File: config.mk
export PLATFORM = ihp-sg13g2
export DESIGN_NAME = rat_io_hub
export DESIGN_NICKNAME = d
export VERILOG_FILES = /design/src/rtl/rat_io_hub.sv
export SDC_FILE = /design/constraint.sdc
export NUM_CORES = 1
export LEC_CHECK = 0
export BUFFER_PORTS_ARGS = -buffer_cell sg13g2_buf_2
export CORE_MARGIN = 22
export CORE_UTILIZATION = 45
export DETAILED_ROUTE_END_ITERATION = 12
export HOLD_SLACK_MARGIN = 0.05
export PLACE_DENSITY_LB_ADDON = 0.25
export SLEW_MARGIN = 10
export SYNTH_ARGS = -nofsm -noshare
export SYNTH_HDL_FRONTEND = slang
export SYNTH_SLANG_ARGS = --single-unit
File: constraint.sdc
create_clock -name CLK -period 1.18 [get_ports CLK]
set_input_delay 0.059 -clock CLK [delete_from_list [all_inputs] [get_ports CLK]]
set_output_delay 0.059 -clock CLK [all_outputs]
set_load 0.03 [all_outputs]
File: src/rtl/rat_io_hub.sv
`default_nettype none
// ============================================================================
// Module   : rat_io_hub
// Purpose  : I/O hub between the RAT MCU and the board I/O. It provides:
//            - an MCU clock-enable divider (MCU_CE, one CLK wide, every DIV);
//            - N_IN input ports, each passed through a two-flop synchroniser
//              and read back through a combinational PORT_ID read mux;
//            - N_OUT output registers written on MCU_CE & IO_STRB;
//            - a debounced button that raises a latched interrupt (INTR),
//              cleared by a write to ACK_ID.
// Ports    : CLK      in   system clock
//            RST_N    in   asynchronous active-low reset
//            MCU_CE   out  MCU clock enable
//            PORT_ID  in   MCU port address (8 bits)
//            OUT_PORT in   MCU write data (WIDTH)
//            IO_STRB  in   MCU write strobe
//            IN_PORT  out  MCU read data (WIDTH)
//            IN_DATA  in   external inputs, port k = [k*WIDTH +: WIDTH]
//            OUT_DATA out  output registers, reg k = [k*WIDTH +: WIDTH]
//            BTN      in   raw asynchronous button
//            INTR     out  level interrupt, held until acknowledged
// Config   : RAT_IO_READBACK_EN - when defined, IN_PORT also returns the
//            output registers at OUT_BASE+k and {0.., pending} at ACK_ID.
// Revision : 1.0 - initial release
// ============================================================================
module rat_io_hub #(
  parameter int         WIDTH    = 8,
  parameter int         N_IN     = 4,
  parameter int         N_OUT    = 4,
  parameter logic [7:0] IN_BASE  = 8'h20,
  parameter logic [7:0] OUT_BASE = 8'h40,
  parameter logic [7:0] ACK_ID   = 8'hF0,
  parameter int         DIV      = 2,
  parameter int         DEB_CYC  = 16
) (
  input  logic                   CLK,
  input  logic                   RST_N,
  output logic                   MCU_CE,
  input  logic [7:0]             PORT_ID,
  input  logic [WIDTH-1:0]       OUT_PORT,
  input  logic                   IO_STRB,
  output logic [WIDTH-1:0]       IN_PORT,
  input  logic [N_IN*WIDTH-1:0]  IN_DATA,
  output logic [N_OUT*WIDTH-1:0] OUT_DATA,
  input  logic                   BTN,
  output logic                   INTR
);

  // Divider counter needs at least one bit even when DIV==1.
  localparam int c_div_w = (DIV > 1) ? $clog2(DIV) : 1;
  localparam logic [c_div_w-1:0] c_div_last = c_div_w'(DIV - 1);

  // DEB_CYC-1 always fits in clog2(DEB_CYC) bits for DEB_CYC >= 2.
  localparam int c_deb_w = $clog2(DEB_CYC);
  localparam logic [c_deb_w-1:0] c_deb_last = c_deb_w'(DEB_CYC - 1);

  typedef enum logic [1:0] {
    ST_LO      = 2'd0,
    ST_WAIT_HI = 2'd1,
    ST_HI      = 2'd2,
    ST_WAIT_LO = 2'd3
  } deb_state_t;

  logic [c_div_w-1:0]      r_div_cnt;
  logic                    r_mcu_ce;
  logic                    w_wr;

  logic [N_IN*WIDTH-1:0]   r_in_s1;
  logic [N_IN*WIDTH-1:0]   r_in_s2;
  logic                    r_btn_s1;
  logic                    r_btn_s2;

  logic [WIDTH-1:0]        r_regs [N_OUT];
  logic [WIDTH-1:0]        w_rd;

  deb_state_t              r_deb_state;
  deb_state_t              w_deb_state_nx;
  logic [c_deb_w-1:0]      r_deb_cnt;
  logic [c_deb_w-1:0]      w_deb_cnt_nx;
  logic                    w_rise;
  logic                    r_rise;
  logic                    r_pending;

  // --------------------------------------------------------------------------
  // MCU clock-enable divider. MCU_CE is registered so it is high during the
  // cycle that follows count==DIV-1.
  // --------------------------------------------------------------------------
  always_ff @(posedge CLK or negedge RST_N) begin
    if (!RST_N) begin
      r_div_cnt <= '0;
      r_mcu_ce  <= 1'b0;
    end else if (r_div_cnt == c_div_last) begin
      r_div_cnt <= '0;
      r_mcu_ce  <= 1'b1;
    end else begin
      r_div_cnt <= r_div_cnt + 1'b1;
      r_mcu_ce  <= 1'b0;
    end
  end

  assign MCU_CE = r_mcu_ce;

  // One write per MCU cycle: the strobe only counts while the enable is high.
  assign w_wr = r_mcu_ce & IO_STRB;

  // --------------------------------------------------------------------------
  // Two-flop synchronisers for every external input bit and the button.
  // --------------------------------------------------------------------------
  always_ff @(posedge CLK or negedge RST_N) begin
    if (!RST_N) begin
      r_in_s1  <= '0;
      r_in_s2  <= '0;
      r_btn_s1 <= 1'b0;
      r_btn_s2 <= 1'b0;
    end else begin
      r_in_s1  <= IN_DATA;
      r_in_s2  <= r_in_s1;
      r_btn_s1 <= BTN;
      r_btn_s2 <= r_btn_s1;
    end
  end

  // --------------------------------------------------------------------------
  // Output registers.
  // --------------------------------------------------------------------------
  always_ff @(posedge CLK or negedge RST_N) begin
    if (!RST_N) begin
      for (int k = 0; k < N_OUT; k++) begin
        r_regs[k] <= '0;
      end
    end else begin
      for (int k = 0; k < N_OUT; k++) begin
        if (w_wr && (PORT_ID == 8'(OUT_BASE + k))) begin
          r_regs[k] <= OUT_PORT;
        end
      end
    end
  end

  genvar gk;
  generate
    for (gk = 0; gk < N_OUT; gk++) begin : g_out_pack
      assign OUT_DATA[gk*WIDTH +: WIDTH] = r_regs[gk];
    end
  endgenerate

  // --------------------------------------------------------------------------
  // Combinational read mux. Unmapped IDs read as zero.
  // --------------------------------------------------------------------------
  always_comb begin
    w_rd = '0;
    for (int k = 0; k < N_IN; k++) begin
      if (PORT_ID == 8'(IN_BASE + k)) begin
        w_rd = r_in_s2[k*WIDTH +: WIDTH];
      end
    end
`ifdef RAT_IO_READBACK_EN
    for (int k = 0; k < N_OUT; k++) begin
      if (PORT_ID == 8'(OUT_BASE + k)) begin
        w_rd = r_regs[k];
      end
    end
    if (PORT_ID == ACK_ID) begin
      w_rd = WIDTH'(r_pending);
    end
`endif
  end

  assign IN_PORT = w_rd;

  // --------------------------------------------------------------------------
  // Button debounce. A level change is accepted only after DEB_CYC
  // consecutive samples at the new level; any bounce back restarts from the
  // old stable state. Only an accepted press produces an event.
  // --------------------------------------------------------------------------
  always_ff @(posedge CLK or negedge RST_N) begin
    if (!RST_N) begin
      r_deb_state <= ST_LO;
      r_deb_cnt   <= '0;
      r_rise      <= 1'b0;
    end else begin
      r_deb_state <= w_deb_state_nx;
      r_deb_cnt   <= w_deb_cnt_nx;
      r_rise      <= w_rise;
    end
  end

  always_comb begin
    w_deb_state_nx = r_deb_state;
    w_deb_cnt_nx   = r_deb_cnt;
    w_rise         = 1'b0;
    case (r_deb_state)
      ST_LO: begin
        if (r_btn_s2) begin
          w_deb_state_nx = ST_WAIT_HI;
          w_deb_cnt_nx   = c_deb_w'(1);
        end
      end
      ST_WAIT_HI: begin
        if (!r_btn_s2) begin
          w_deb_state_nx = ST_LO;
          w_deb_cnt_nx   = '0;
        end else if (r_deb_cnt == c_deb_last) begin
          w_deb_state_nx = ST_HI;
          w_deb_cnt_nx   = '0;
          w_rise         = 1'b1;
        end else begin
          w_deb_cnt_nx   = r_deb_cnt + 1'b1;
        end
      end
      ST_HI: begin
        if (!r_btn_s2) begin
          w_deb_state_nx = ST_WAIT_LO;
          w_deb_cnt_nx   = c_deb_w'(1);
        end
      end
      ST_WAIT_LO: begin
        if (r_btn_s2) begin
          w_deb_state_nx = ST_HI;
          w_deb_cnt_nx   = '0;
        end else if (r_deb_cnt == c_deb_last) begin
          w_deb_state_nx = ST_LO;
          w_deb_cnt_nx   = '0;
        end else begin
          w_deb_cnt_nx   = r_deb_cnt + 1'b1;
        end
      end
      default: begin
        w_deb_state_nx = ST_LO;
        w_deb_cnt_nx   = '0;
      end
    endcase
  end

  // --------------------------------------------------------------------------
  // Interrupt latch. A press event takes priority over a same-cycle
  // acknowledge so that no press is ever lost; repeated presses merge.
  // --------------------------------------------------------------------------
  always_ff @(posedge CLK or negedge RST_N) begin
    if (!RST_N) begin
      r_pending <= 1'b0;
    end else if (r_rise) begin
      r_pending <= 1'b1;
    end else if (w_wr && (PORT_ID == ACK_ID)) begin
      r_pending <= 1'b0;
    end
  end

  assign INTR = r_pending;

endmodule
`default_nettype wire
File: ihp-sg13g2_excerpts/config.mk
# From ihp-sg13g2/config.mk (excerpt)
# A value set with ?= is a default, which the design's own settings replace.
export DONT_USE_CELLS += \
sg13g2_lgcp_1 \
sg13g2_sighold \
sg13g2_slgcp_1 \
sg13g2_dfrbp_2
export IO_PLACER_V ?= Metal2
export IO_PLACER_H ?= Metal3
export MIN_ROUTING_LAYER    ?= Metal2
export MAX_ROUTING_LAYER    ?= Metal5
File: ihp-sg13g2_excerpts/tech.lef
# From ihp-sg13g2/lef/sg13g2_tech.lef (excerpt)
LAYER Metal2
  TYPE ROUTING ;
  DIRECTION VERTICAL ;
  PITCH 0.48 ;
  WIDTH 0.20 ;
END Metal2
LAYER Metal3
  TYPE ROUTING ;
  DIRECTION HORIZONTAL ;
  PITCH 0.42 ;
  WIDTH 0.20 ;
END Metal3
LAYER Metal4
  TYPE ROUTING ;
  DIRECTION VERTICAL ;
  PITCH 0.48 ;
  WIDTH 0.20 ;
END Metal4
LAYER Metal5
  TYPE ROUTING ;
  DIRECTION HORIZONTAL ;
  PITCH 0.42 ;
  WIDTH 0.20 ;
END Metal5
# From ihp-sg13g2/lef/sg13g2_stdcell.lef (excerpt)
SITE CoreSite
  CLASS CORE ;
  SIZE 0.48 BY 3.78 ;
END CoreSite
File: ihp-sg13g2_excerpts/setRC.tcl
# From ihp-sg13g2/setRC.tcl (excerpt)
# kohm/um and pF/um, for estimates until the routed wires are extracted.
set_layer_rc -layer Metal2 -resistance 2.53519E-03 -capacitance 1.69121E-04
set_layer_rc -layer Metal3 -resistance 1.54329E-03 -capacitance 1.82832E-04
set_layer_rc -layer Metal4 -resistance 6.31424E-04 -capacitance 1.66454E-04
set_layer_rc -layer Metal5 -resistance 6.84051E-04 -capacitance 8.57431E-05
set_wire_rc -signal -resistance 2.07259E-03 -capacitance 1.73072E-04
set_wire_rc -clock -resistance 2.48603E-03 -capacitance 1.44812E-04
File: ihp-sg13g2_excerpts/cells.lib
/* An excerpt, not the whole library; the values are those that the flow read. Cells: for some kinds
   of gate, the type with the most total area after synthesis of run 1. It also covers part of the
   worst setup path after layout of run 1. Some of that path's arcs have their delay table, in full.
   Everything else is left out. */
/* ihp-sg13g2/lib/sg13g2_stdcell_typ_1p20V_25C.lib */
library (sg13g2_stdcell_typ_1p20V_25C) {
  delay_model : table_lookup;
  capacitive_load_unit (1,pf);
  leakage_power_unit : "1pW";
  time_unit : "1ns";
  voltage_unit : "1V";
  nom_temperature : 25;
  nom_voltage : 1.2;
  operating_conditions (sg13g2_stdcell_typ_1p20V_25C) {
    process : 1;
    temperature : 25;
    voltage : 1.2;
  }
  lu_table_template (TIMING_DELAY_7x7ds1) {
    variable_1 : input_net_transition;
    variable_2 : total_output_net_capacitance;
  }
  cell (sg13g2_a22oi_1) {
    area : 10.8486;
    cell_leakage_power : 138.865;
    pin (Y) {
      direction : "output";
      function : "!((A1*A2)+(B1*B2))";
    }
    pin (A1) {
      direction : "input";
      capacitance : 0.00310361;
    }
    pin (A2) {
      direction : "input";
      capacitance : 0.00309569;
    }
    pin (B1) {
      direction : "input";
      capacitance : 0.00303787;
    }
    pin (B2) {
      direction : "input";
      capacitance : 0.00301539;
    }
  }
  cell (sg13g2_buf_8) {
    area : 23.5872;
    cell_leakage_power : 692.69;
    pin (X) {
      direction : "output";
      function : "A";
    }
    pin (A) {
      direction : "input";
      capacitance : 0.00856578;
    }
  }
  cell (sg13g2_dfrbpq_1) {
    area : 48.9888;
    cell_leakage_power : 510.516;
    pin (Q) {
      direction : "output";
      function : "IQ";
      timing () {
        related_pin : "CLK";
        timing_sense : non_unate;
        timing_type : rising_edge;
        cell_rise (TIMING_DELAY_7x7ds1) {
          index_1 ("0.0186, 0.0966, 0.174, 0.3294, 0.6408, 1.263, 2.5074");
          index_2 ("0.001, 0.0234, 0.039, 0.0648, 0.108, 0.18, 0.3");
          values ( \
            "0.156312, 0.221556, 0.264872, 0.336742, 0.456284, 0.655461, 0.98727", \
            "0.193883, 0.259702, 0.303134, 0.374646, 0.494267, 0.693571, 1.02603", \
            "0.219552, 0.28525, 0.328671, 0.400172, 0.519756, 0.718981, 1.05283", \
            "0.258003, 0.323679, 0.367198, 0.438686, 0.558207, 0.75734, 1.0894", \
            "0.313349, 0.378983, 0.422406, 0.494019, 0.613563, 0.812697, 1.14462", \
            "0.389671, 0.455303, 0.498808, 0.570266, 0.689911, 0.889149, 1.22102", \
            "0.492522, 0.55849, 0.601935, 0.673454, 0.793027, 0.992345, 1.32417" \
          );
        }
      }
    }
    pin (CLK) {
      direction : "input";
      capacitance : 0.00276968;
    }
    pin (D) {
      direction : "input";
      capacitance : 0.00141962;
    }
    pin (RESET_B) {
      direction : "input";
      capacitance : 0.00508666;
    }
    ff (IQ,IQN) {
      clear : "RESET_B'";
      clocked_on : "CLK";
      next_state : "D";
    }
  }
  cell (sg13g2_dlygate4sd3_1) {
    area : 16.3296;
    pin (X) {
      direction : "output";
      function : "A";
      timing () {
        related_pin : "A";
        timing_sense : positive_unate;
        timing_type : combinational;
        cell_fall (TIMING_DELAY_7x7ds1) {
          index_1 ("0.0186, 0.0966, 0.174, 0.3294, 0.6408, 1.263, 2.5074");
          index_2 ("0.001, 0.0234, 0.039, 0.0648, 0.108, 0.18, 0.3");
          values ( \
            "0.35893, 0.437052, 0.476526, 0.536837, 0.634141, 0.794506, 1.061", \
            "0.402075, 0.480173, 0.51913, 0.579847, 0.677245, 0.837373, 1.10383", \
            "0.438218, 0.516379, 0.555918, 0.616099, 0.71346, 0.873871, 1.14025", \
            "0.499116, 0.577275, 0.61644, 0.677031, 0.774362, 0.93469, 1.20117", \
            "0.593103, 0.671387, 0.710501, 0.770994, 0.868489, 1.02876, 1.29527", \
            "0.727564, 0.805561, 0.84478, 0.905353, 1.00285, 1.16316, 1.42966", \
            "0.90967, 0.988401, 1.02775, 1.08858, 1.18601, 1.34632, 1.61288" \
          );
        }
      }
    }
    pin (A) {
      direction : "input";
      capacitance : 0.00150175;
    }
  }
  cell (sg13g2_mux2_1) {
    area : 18.144;
    cell_leakage_power : 246.339;
    pin (X) {
      direction : "output";
      function : "(!S*A0)+(S*A1)";
    }
    pin (A0) {
      direction : "input";
      capacitance : 0.00278055;
    }
    pin (A1) {
      direction : "input";
      capacitance : 0.00288461;
    }
    pin (S) {
      direction : "input";
      capacitance : 0.00505031;
    }
  }
  cell (sg13g2_nand3_1) {
    area : 9.072;
    pin (Y) {
      direction : "output";
      function : "!(A*B*C)";
      timing () {
        related_pin : "B";
        timing_sense : negative_unate;
        timing_type : combinational;
        cell_fall (TIMING_DELAY_7x7ds1) {
          index_1 ("0.0186, 0.0966, 0.174, 0.3294, 0.6408, 1.263, 2.5074");
          index_2 ("0.001, 0.0234, 0.039, 0.0648, 0.108, 0.18, 0.3");
          values ( \
            "0.0533148, 0.188643, 0.281644, 0.435409, 0.692412, 1.12095, 1.83511", \
            "0.0793009, 0.223065, 0.316535, 0.470481, 0.727995, 1.15692, 1.87092", \
            "0.0964369, 0.254611, 0.349713, 0.504202, 0.761771, 1.19054, 1.9057", \
            "0.119542, 0.308527, 0.411013, 0.569884, 0.82877, 1.25777, 1.97299", \
            "0.151558, 0.395689, 0.514605, 0.689952, 0.960926, 1.39386, 2.10871", \
            "0.19783, 0.52577, 0.675432, 0.886294, 1.19177, 1.65365, 2.38264", \
            "0.268195, 0.709684, 0.911292, 1.18024, 1.55747, 2.09096, 2.88425" \
          );
        }
      }
    }
    pin (A) {
      direction : "input";
      capacitance : 0.00287977;
    }
    pin (B) {
      direction : "input";
      capacitance : 0.00300949;
    }
    pin (C) {
      direction : "input";
      capacitance : 0.00297917;
    }
  }
  cell (sg13g2_o21ai_1) {
    area : 9.072;
    cell_leakage_power : 126.64;
    pin (Y) {
      direction : "output";
      function : "!((A1+A2)*B1)";
    }
    pin (A1) {
      direction : "input";
      capacitance : 0.00337155;
    }
    pin (A2) {
      direction : "input";
      capacitance : 0.0033406;
    }
    pin (B1) {
      direction : "input";
      capacitance : 0.00320963;
    }
  }
}
Use of the excerpt's cells after synthesis of run 1
{ "synth_cell_usage": {"columns": ["cell_type", "count", "area_um2"], "rows": [
  ["dfrbpq_1", 108, 5290.8],
  ["mux2_1", 33, 598.8],
  ["a22oi_1", 8, 86.8],
  ["o21ai_1", 8, 72.6],
  ["buf_8", 2, 47.2],
  ["nand3_1", 5, 45.4],
  ["other types (22)", 48, 609.6],
  ["total", 212, 6751.1]
]} }

Cell delays on the worst setup path of the routed design of run 1
Loads are pin plus wire capacitance. Wire resistance can move a delay away from a plain table lookup.
{ "layout_launch": {"path_kind": "register -> register", "launch_clock_arrival_ns": 0.3300} }
{ "layout_arcs": {"columns": ["cell_type", "pins", "edges", "input_wire_delay_ns", "in_slew_ns", "load_cap_pF", "cell_delay_ns", "t_out_ns"], "rows": [
  ["dfrbpq_1", "CLK to Q", "rise to rise", 0.0000, 0.0363, 0.0080, 0.1852, 0.5152],
  ["nand3_1", "B to Y", "rise to fall", 0.0001, 0.0424, 0.0094, 0.1128, 0.6281],
  ["dlygate4sd3_1", "A to X", "fall to fall", 0.0001, 0.0989, 0.0043, 0.4146, 1.0428],
  ["nor3_1", "B to Y", "fall to rise", 0.0000, 0.0404, 0.0111, 0.1680, 1.2108],
  ["o21ai_1", "A2 to Y", "rise to fall", 0.0002, 0.1712, 0.0022, 0.0814, 1.2925]
]} }
{ "layout_path_end": {"arrival_time_ns": 1.2925, "required_time_ns": 1.3934, "slack_ns": 0.1009} }

==> metrics.csv, run 1 <==
metric,value,unit
root buffer cell,buf_4,
register area share after synthesis,78.4,%
Non-Filler Instances,395,
sw power,1.00,mW
Final Hold Fails,0,
Worst EP required,1.39,ns
leak pwr,447,nW
die height,166,µm
clock sink count,108,
WL per Instance,28.3,µm
Max Freq,0.927,GHz
Worst setup EP type,flop,
Comb pwr share,4.7,%
n_taps,0,
post-route DRC violation count,0,
final setup vio count,0,
clk_skew,0.00412,ns
clk buf depth,2,
first-iteration detailed-routing DRC count,64,
final worst path period need,1.08,ns
critical path's slowest cell,dlygate4sd3_1,
Yosys cell types,28,
Gate Count Post-Synth,212,
CP Launch Type,flop,
vias in the first global route,2463,
largest net degree at the start of global routing,17,
largest family of logic cells by synthesized area,multiplexers,
Clock Pin Slew Worst Setup and Hold Paths,0.04,ns
ANT nets after route,0,
crit-path max FO,2,
# placed instances,327,
die area,27700,µm²
most frequent cells in the layout,"108 x dfrbpq_1, 103 x buf_2, 47 x dlygate4sd3_1, 33 x mux2_1, 18 x buf_1",
Detail Placement HPWL,8090,µm
Vias,2167,
number of I/O pins,94,
post-synthesis compound-gate area fraction,2.49,%
Mapped Area,6750,µm²
starting density of the core,45.6,%
failing checks,fanout limit,
dominant cells by area after synthesis,"dfrbpq_1 78%, mux2_1 8.9%, mux4_1 2.3%",
Mapped Nets,264,
Max-Cap Viols,0,
area grow syn2layout,32.0,%
max-fanout violation count,1,
XOR/XNOR share of the synthesized area,1.08,%
clock buffer count from CTS,17,
Metal4 Usage GRT,0,%
CTS tree,built,
H-tree depth,4,
"Largest delay share family, worst path",buffers and inverters,
grt total ovfl,0,
Yosys reg bits,108,
Pint,6.25,mW
mux contribution to synthesized area,11.1,%
pwr dens,814,nW/µm²
routability cong.,0.539,
share of post-route cells with drive strength above 1,31.4,%
Worst-Skew Late Latency,0.33,ns
"commonest non-fill, non-tap cell in the layout",dfrbpq_1,
final net count,445,
Final Max Slew Viols,0,
hold_ws,0.110,ns
Metal2 Use GR,14.3,%
Vias/cell,5.49,
Post-CTS Setup Bufs,0,
relative slew slack,88.8,%
Port Buffer Count,93,
most used routing layer,Metal2,
final clock period utilization by the worst path,91.5,%
width of the die,166,µm
WP buf/inv,1,
first-pass GRT wire length,17500,µm
worst-path cell chain,nand3_1 -> dlygate4sd3_1 -> nor3_1 -> o21ai_1,
row count,32,
initial antenna violation count,0,
CORE AREA,14800,µm²
Yosys warning total,1,
critical path class,reg2reg,
simple-gate portion of the synthesized area,5.21,%
GRT Total Usage,5.81,%
"Data arrival, critical path",1.29,ns
Clk pwr share,25.6,%
worst-margin pin slew,0.280,ns
final setup TNS,0,ns
n_diodes,0,
worst vdd ir,9.67,mV
Avg Synthesized Cell Area,31.8,µm²
drt pass-1 iters,4,
switch share,13.8,%
worst min path class,in2reg,
PnR Total Power,7.25,mW
Detailed Route WL,11200,µm
leading area contributor after synthesis,dfrbpq_1,
Metal3 Use GR,9.49,%
CP peak stage delay,0.41,ns
outcome,"complete, but fails checks",
RSZ-0062 raised after global routing,no,
top cell type's share of synthesized area,78.4,%
Flop pwr share,69.7,%
cell families (layout without fill, tap and decap cells):
family | after synthesis | after routing
flops | 108 | 108
buf+inv | 9 | 192
xor+xnor | 5 | 5
compound gates | 17 | 17
simple gates | 36 | 36
mux | 37 | 37
metrics by stage:
stage | setup WS (ns) | instance area (µm²) | util, %
4_1_cts | 0.115 | 8900 | 60.1
2_1_floorplan | 0.171 | 6750 | -
6_report | 0.101 | 8910 | 60.2
5_1_grt | 0.0583 | 8910 | 60.2
3_5_place_dp | 0.130 | 7720 | 52.1
3_3_place_gp | 0.151 | 7720 | 52.1
synthesized netlist by cell type:
cell	n
nor3_2	1
nand3b_1	2
or2_2	1
buf_4	3
mux4_1	4
a22oi_1	8
buf_8	2
and2_1	5
inv_1	3
or4_1	1
and3_1	2
nor2b_1	3
mux2_1	33
buf_2	1
nor2_1	3
o21ai_1	8
or2_1	1
nand4_1	1
xor2_1	3
nand2_1	4
nor4_1	1
nand2b_1	2
nor3_1	3
dfrbpq_1	108
or3_2	1
a21oi_1	1
xnor2_1	2
nand3_1	5
registers in the layout, summed over array words and instances, names as in the netlist:
signal,count
r_deb_state,2
r_div_cnt,1
OUT_DATA,32
r_in_s1,32
r_btn_s1,1
r_rise,1
r_btn_s2,1
MCU_CE,1
r_in_s2,32
INTR,1
r_deb_cnt,4
layer usage:
metal	wire length, µm	vias to the layer above	share of wire, %
Metal4	69	0	0.62
Metal5	0	-	0
Metal3	5140	20	46
Metal2	5990	947	53
Metal1	-	1200	-
repair_timing:
action / CTS / global route
endpoints found under the hold margin: 67 / 0
endpoints found under the setup margin: 0 / 4
gates resized for setup: 0 / 1
hold buffers: 47 / 0
power by group through the flow:
stage / clock network (mW) / logic (mW) / registers, mW
after floorplan: 0 / 0.0742 / 5.12
after global placement: 0 / 0.249 / 5.10
after detailed placement: 0 / 0.253 / 5.10
after CTS: 1.90 / 0.345 / 5.05
after global routing: 2.04 / 0.373 / 5.06
final: 1.85 / 0.344 / 5.05
worst min-delay path, stage by stage:
cell and delay (ns):
buf_2 0.06, or4_1 0.11, nor3_1 0.07, o21ai_1 0.08
area by class of cell:
cell class                      instances  area (µm²)
Multi-Input combinational cell         95        1360
Clock buffer                           17         392
Sequential cell                       108        5290
Inverter                                3        16.3
Clock inverter                          4        21.8
Timing Repair Buffer                  168        1830
Fill cell                             685        5900
worst paths after layout:
path | slack (ns) | start | depth (start not counted) | endpoint
worst min register to register | 0.19 | r_in_s1[18] | 0 | r_in_s2[18]
worst max-delay path | 0.10 | MCU_CE | 4 | INTR
worst min-delay path | 0.11 | PORT_ID[3] | 4 | INTR
max in group asynchronous | 0.41 | RST_N | 4 | OUT_DATA[15]
worst max register to register | 0.10 | MCU_CE | 4 | INTR
min in group asynchronous | 0.33 | RST_N | 2 | r_in_s1[10]
(Power assumes the default switching activity.)
==> inputs of run 2 (changes only) <==
--- a/config.mk
+++ b/config.mk
@@ -15,3 +15,4 @@
 export SYNTH_ARGS = -nofsm -noshare
 export SYNTH_HDL_FRONTEND = slang
 export SYNTH_SLANG_ARGS = --single-unit
+export TNS_END_PERCENT = 50
==> constraint.sdc (replaced) <==
create_clock -name CLK -period 1.3 [get_ports CLK]
set_input_delay 0.065 -clock CLK [delete_from_list [all_inputs] [get_ports CLK]]
set_output_delay 0.065 -clock CLK [all_outputs]
set_load 0.03 [all_outputs]
==> run 2 against run 1 <==
  * The run still ends with fanout limit unresolved
  * Non-clock buffer count shrank 3
  * Critical path depth increased by 1
  * Flip-flop and latch count unchanged
  * Fmax is 0.99% lower
  * Sequential power is 9.1% lower
  * Via count increased by 0.65%
  * Setup slack better by 0.11 ns
  * Count of clock-buffer cells in the layout unchanged
==> metrics.csv, run 2 (synthesized netlist as in run 1, its figures left out) <==
metric,value,unit
outcome,"complete, but fails checks",
failing checks,fanout limit,
Detailed Route WL,11400,µm
clock sink count,108,
Non-Filler Instances,392,
CORE AREA,14800,µm²
max-fanout violation count,1,
routability cong.,0.533,
Vias/cell,5.56,
clk_skew,0.00466,ns
RSZ-0062 raised after global routing,no,
leak pwr,448,nW
# placed instances,324,
critical path class,reg2reg,
Vias,2181,
final setup TNS,0,ns
n_taps,0,
Max Freq,0.917,GHz
final core utilization,59.9,%
R2R setup slack,0.21,ns
WL per Instance,29.1,µm
grt total ovfl,0,
n_diodes,0,
starting density of the core,45.6,%
worst min path class,in2reg,
final clock period utilization by the worst path,83.8,%
Final Max Slew Viols,0,
WP buf/inv,1,
CTS tree,built,
Detail Placement HPWL,8220,µm
final setup vio count,0,
row count,32,
Worst EP required,1.52,ns
worst vdd ir,12.9,mV
Register Area,5290,µm²
most frequent cells in the layout,"108 x dfrbpq_1, 98 x buf_2, 47 x dlygate4sd3_1, 33 x mux2_1, 20 x buf_1",
critical path's slowest cell,buf_1,
first-iteration detailed-routing DRC count,81,
worst-path cell chain,nand3_1 -> nor3_2 -> nand4_1 -> buf_1 -> mux2_1,
final worst path period need,1.09,ns
area grow syn2layout,31.3,%
first-pass GRT wire length,17700,µm
crit-path max FO,8,
Fillers,687,
hold-fix buffers at CTS,47,
ANT nets after route,0,
clk buf depth,2,
root buffer cell,buf_4,
Final Hold Fails,0,
CP Launch Type,flop,
number of I/O pins,94,
drt pass-1 iters,4,
"commonest non-fill, non-tap cell in the layout",dfrbpq_1,
vias in the first global route,2419,
pwr dens,741,nW/µm²
Worst setup EP type,flop,
post-route DRC violation count,0,
Clock Pin Slew Worst Setup and Hold Paths,0.04,ns
initial antenna violation count,0,
GRT Total Usage,5.84,%
Port Buffer Count,93,
"Data arrival, critical path",1.31,ns
die area,27700,µm²
die height,166,µm
worst-margin pin slew,0.379,ns
H-tree depth,4,
Max-Cap Viols,0,
relative slew slack,84.9,%
largest net degree at the start of global routing,17,
clock buffer count from CTS,17,
final net count,442,
width of the die,166,µm
multi-input logic area,1340,µm²
CP peak stage delay,0.21,ns
share of post-route cells with drive strength above 1,30.1,%
"Largest delay share family, worst path",simple AND/OR/NAND/NOR gates,
Post-CTS Setup Bufs,0,
Worst-Skew Late Latency,0.34,ns
post-CTS sizing,0,
[run 2: cell types whose count changed in the layout (fill, tap and decap cells not counted)]
cell    delta
buf_1      +2
nor4_1     +1
buf_2      -5
nor4_2     -1
[run 2: layout make-up]
class	count	area share [%]
Clock inverter	4	0.246
Timing Repair Buffer	165	20.3
Inverter	3	0.184
Multi-Input combinational cell	95	15.2
Sequential cell	108	59.7
Clock buffer	17	4.42
[run 2: tightest hold or removal path, stage by stage]
cell and delay (ns):
buf_2 0.06, or4_1 0.11, nor3_1 0.06, o21ai_1 0.07
[run 2: power breakdown]
group / switching, mW / total (mW) / internal [mW]
Combinational: 0.133 / 0.309 / 0.176
Sequential: 0.0292 / 4.59 / 4.56
Clock: 0.739 / 1.68 / 0.938
Total: 0.901 / 6.57 / 5.67
[run 2: per-layer routing]
layer | global-route usage, % | wire length, µm
Metal2 | 14.6 | 6210
Metal5 | 0 | 0
Metal3 | 9.38 | 5160
Metal4 | 0 | 39
[run 2: path summary, 6_finish.rpt]
| kind | from | to | depth (start not counted) |
|---|---|---|---|
| min in group asynchronous | RST_N | r_in_s1[23] | 2 |
| worst min register to register | r_in_s1[27] | r_in_s2[27] | 0 |
| max in group asynchronous | RST_N | r_deb_cnt[0] | 4 |
| worst min-delay path | PORT_ID[3] | INTR | 4 |
| worst max-delay path | MCU_CE | OUT_DATA[29] | 5 |
| worst max register to register | MCU_CE | OUT_DATA[29] | 5 |
[run 2: metrics by stage]
stage                     total power [mW]  setup WS (ns)  hold slack, ns  instance area, µm²
final                                 6.57          0.210          0.0928                8870
after global routing                  6.77         0.0877           0.110                8870
after CTS                             6.62          0.184          0.0907                8870
after detailed placement              4.86          0.179           0.156                7690
after global placement                4.85          0.238           0.156                7690
after floorplan                       4.71          0.291          0.0972                6750
==> inputs of run 3 (changes only) <==
==> constraint.sdc (replaced) <==
create_clock -name CLK -period 0.9 [get_ports CLK]
set_input_delay 0.045 -clock CLK [delete_from_list [all_inputs] [get_ports CLK]]
set_output_delay 0.045 -clock CLK [all_outputs]
set_load 0.03 [all_outputs]
==> run 3 against run 2 <==
  * Utilization rose by 1.9 points
  * Highest routed layer unchanged
  * Critical endpoint is now OUT_DATA[2]
  * The flow finishes with violations (fanout limit, setup timing)
  * Cell area increased by 3.2%
  * Die area did not move
  * Count of clock-buffer cells in the layout rose by 11
==> metrics.csv, run 3 (synthesized netlist as in run 1, its figures left out) <==
metric,value,unit
Vias,2202,
n_diodes,0,
leak pwr,438,nW
worst min path class,in2reg,
PnR Total Power,9.71,mW
clk buf depth,2,
multi-input logic area,1360,µm²
# placed instances,341,
H-tree depth,4,
placed cell area,7870,µm²
largest net degree at the start of global routing,17,
most frequent cells in the layout,"107 x dfrbpq_1, 101 x buf_2, 44 x dlygate4sd3_1, 36 x buf_1, 33 x mux2_1",
worst vdd ir,18.2,mV
CP startpoint,MCU_CE,
n_taps,0,
first-pass GRT wire length,18200,µm
post-route DRC violation count,0,
pre-CTS setup slack,-0.0438,ns
max-fanout violation count,1,
Worst Hold Launch,PORT_ID[4],
GRT Total Usage,5.90,%
final net count,456,
Worst setup EP type,flop,
worst-margin pin slew,0.209,ns
number of I/O pins,94,
first-iteration detailed-routing DRC count,87,
RR Startpoint,MCU_CE,
"commonest non-fill, non-tap cell in the layout",dfrbpq_1,
final setup margin,-0.0400,ns
vias in the first global route,2518,
Final Hold Fails,0,
Clock Pin Slew Worst Setup and Hold Paths,0.04,ns
Worst EP required,1.11,ns
CORE AREA,14800,µm²
ANT nets after route,0,
share of post-route cells with drive strength above 1,32.4,%
crit-path max FO,8,
drt pass-1 iters,4,
Port Buffer Count,93,
Detail Placement HPWL,8340,µm
starting density of the core,45.6,%
critical path class,reg2reg,
clock sink count,108,
clk_skew,0.00545,ns
die height,166,µm
grt total ovfl,0,
final setup vio count,36,
outcome,"complete, but fails checks",
CTS tree,built,
pwr dens,1060,nW/µm²
Final Max Slew Viols,0,
post-route cell area,9150,µm²
die area,27700,µm²
Fillers,661,
routability cong.,0.544,
root buffer cell,buf_4,
final setup TNS,-0.823,ns
Max-Cap Viols,0,
Worst-Skew Late Latency,0.33,ns
area grow syn2layout,35.5,%
Max Freq,1.06,GHz
hold_ws,0.0596,ns
Vias/cell,5.28,
RSZ-0062 raised after global routing,yes,
failing checks,"fanout limit, setup timing",
final clock period utilization by the worst path,104,%
initial antenna violation count,0,
relative slew slack,91.7,%
width of the die,166,µm
CP Launch Type,flop,
Register Area,5290,µm²
Detailed Route WL,11600,µm
final core utilization,61.8,%
final worst path period need,0.940,ns
Non-Filler Instances,417,
row count,32,
"Data arrival, critical path",1.15,ns
WL per Instance,27.7,µm
clock buffer count from CTS,17,
[run 3: repair_timing]
action	4_1_cts	5_1_grt
gates cloned	0	0
setup buffers	0	0
setup endpoints to repair	37	41
hold endpoints to repair	67	0
pin swaps	0	2
hold buffers	44	0
resized for setup	10	3
[run 3: critical path, cell delays in order (launching register included)]
cell	delay [ns]
dfrbpq_2	0.19
nand3_1	0.09
nor3_2	0.13
buf_1	0.10
nand2b_1	0.06
buf_4	0.11
mux2_1	0.14
[run 3: power breakdown]
part / internal, mW / switching [mW]
Combinational: 0.267 / 0.201
Sequential: 6.58 / 0.0414
Clock: 1.49 / 1.13
Total: 8.34 / 1.37
[run 3: layer usage]
metal   up-vias  track usage (%)  wire length (µm)
Metal5        -                0                 0
Metal2      959             15.4              6620
Metal1     1241                -                 -
Metal4        0                0                12
Metal3        2             8.92              4920
[run 3: path summary, 6_finish.rpt]
path	cells past startpoint	slack, ns	endpoint
max reg2reg	6	-0.04	OUT_DATA[2]
min reg2reg	0	0.19	r_in_s2[31]
max in group asynchronous	4	0.19	r_btn_s2
min	5	0.06	INTR
min in group asynchronous	2	0.34	r_in_s1[16]
max	6	-0.04	OUT_DATA[2]
[run 3: cell type report]
| cell class | instances | area share (%) |
|---|---|---|
| Clock buffer | 28 | 5.16 |
| Clock inverter | 4 | 0.238 |
| Inverter | 3 | 0.178 |
| Multi-Input combinational cell | 95 | 14.8 |
| Sequential cell | 108 | 57.8 |
| Timing Repair Buffer | 179 | 21.8 |
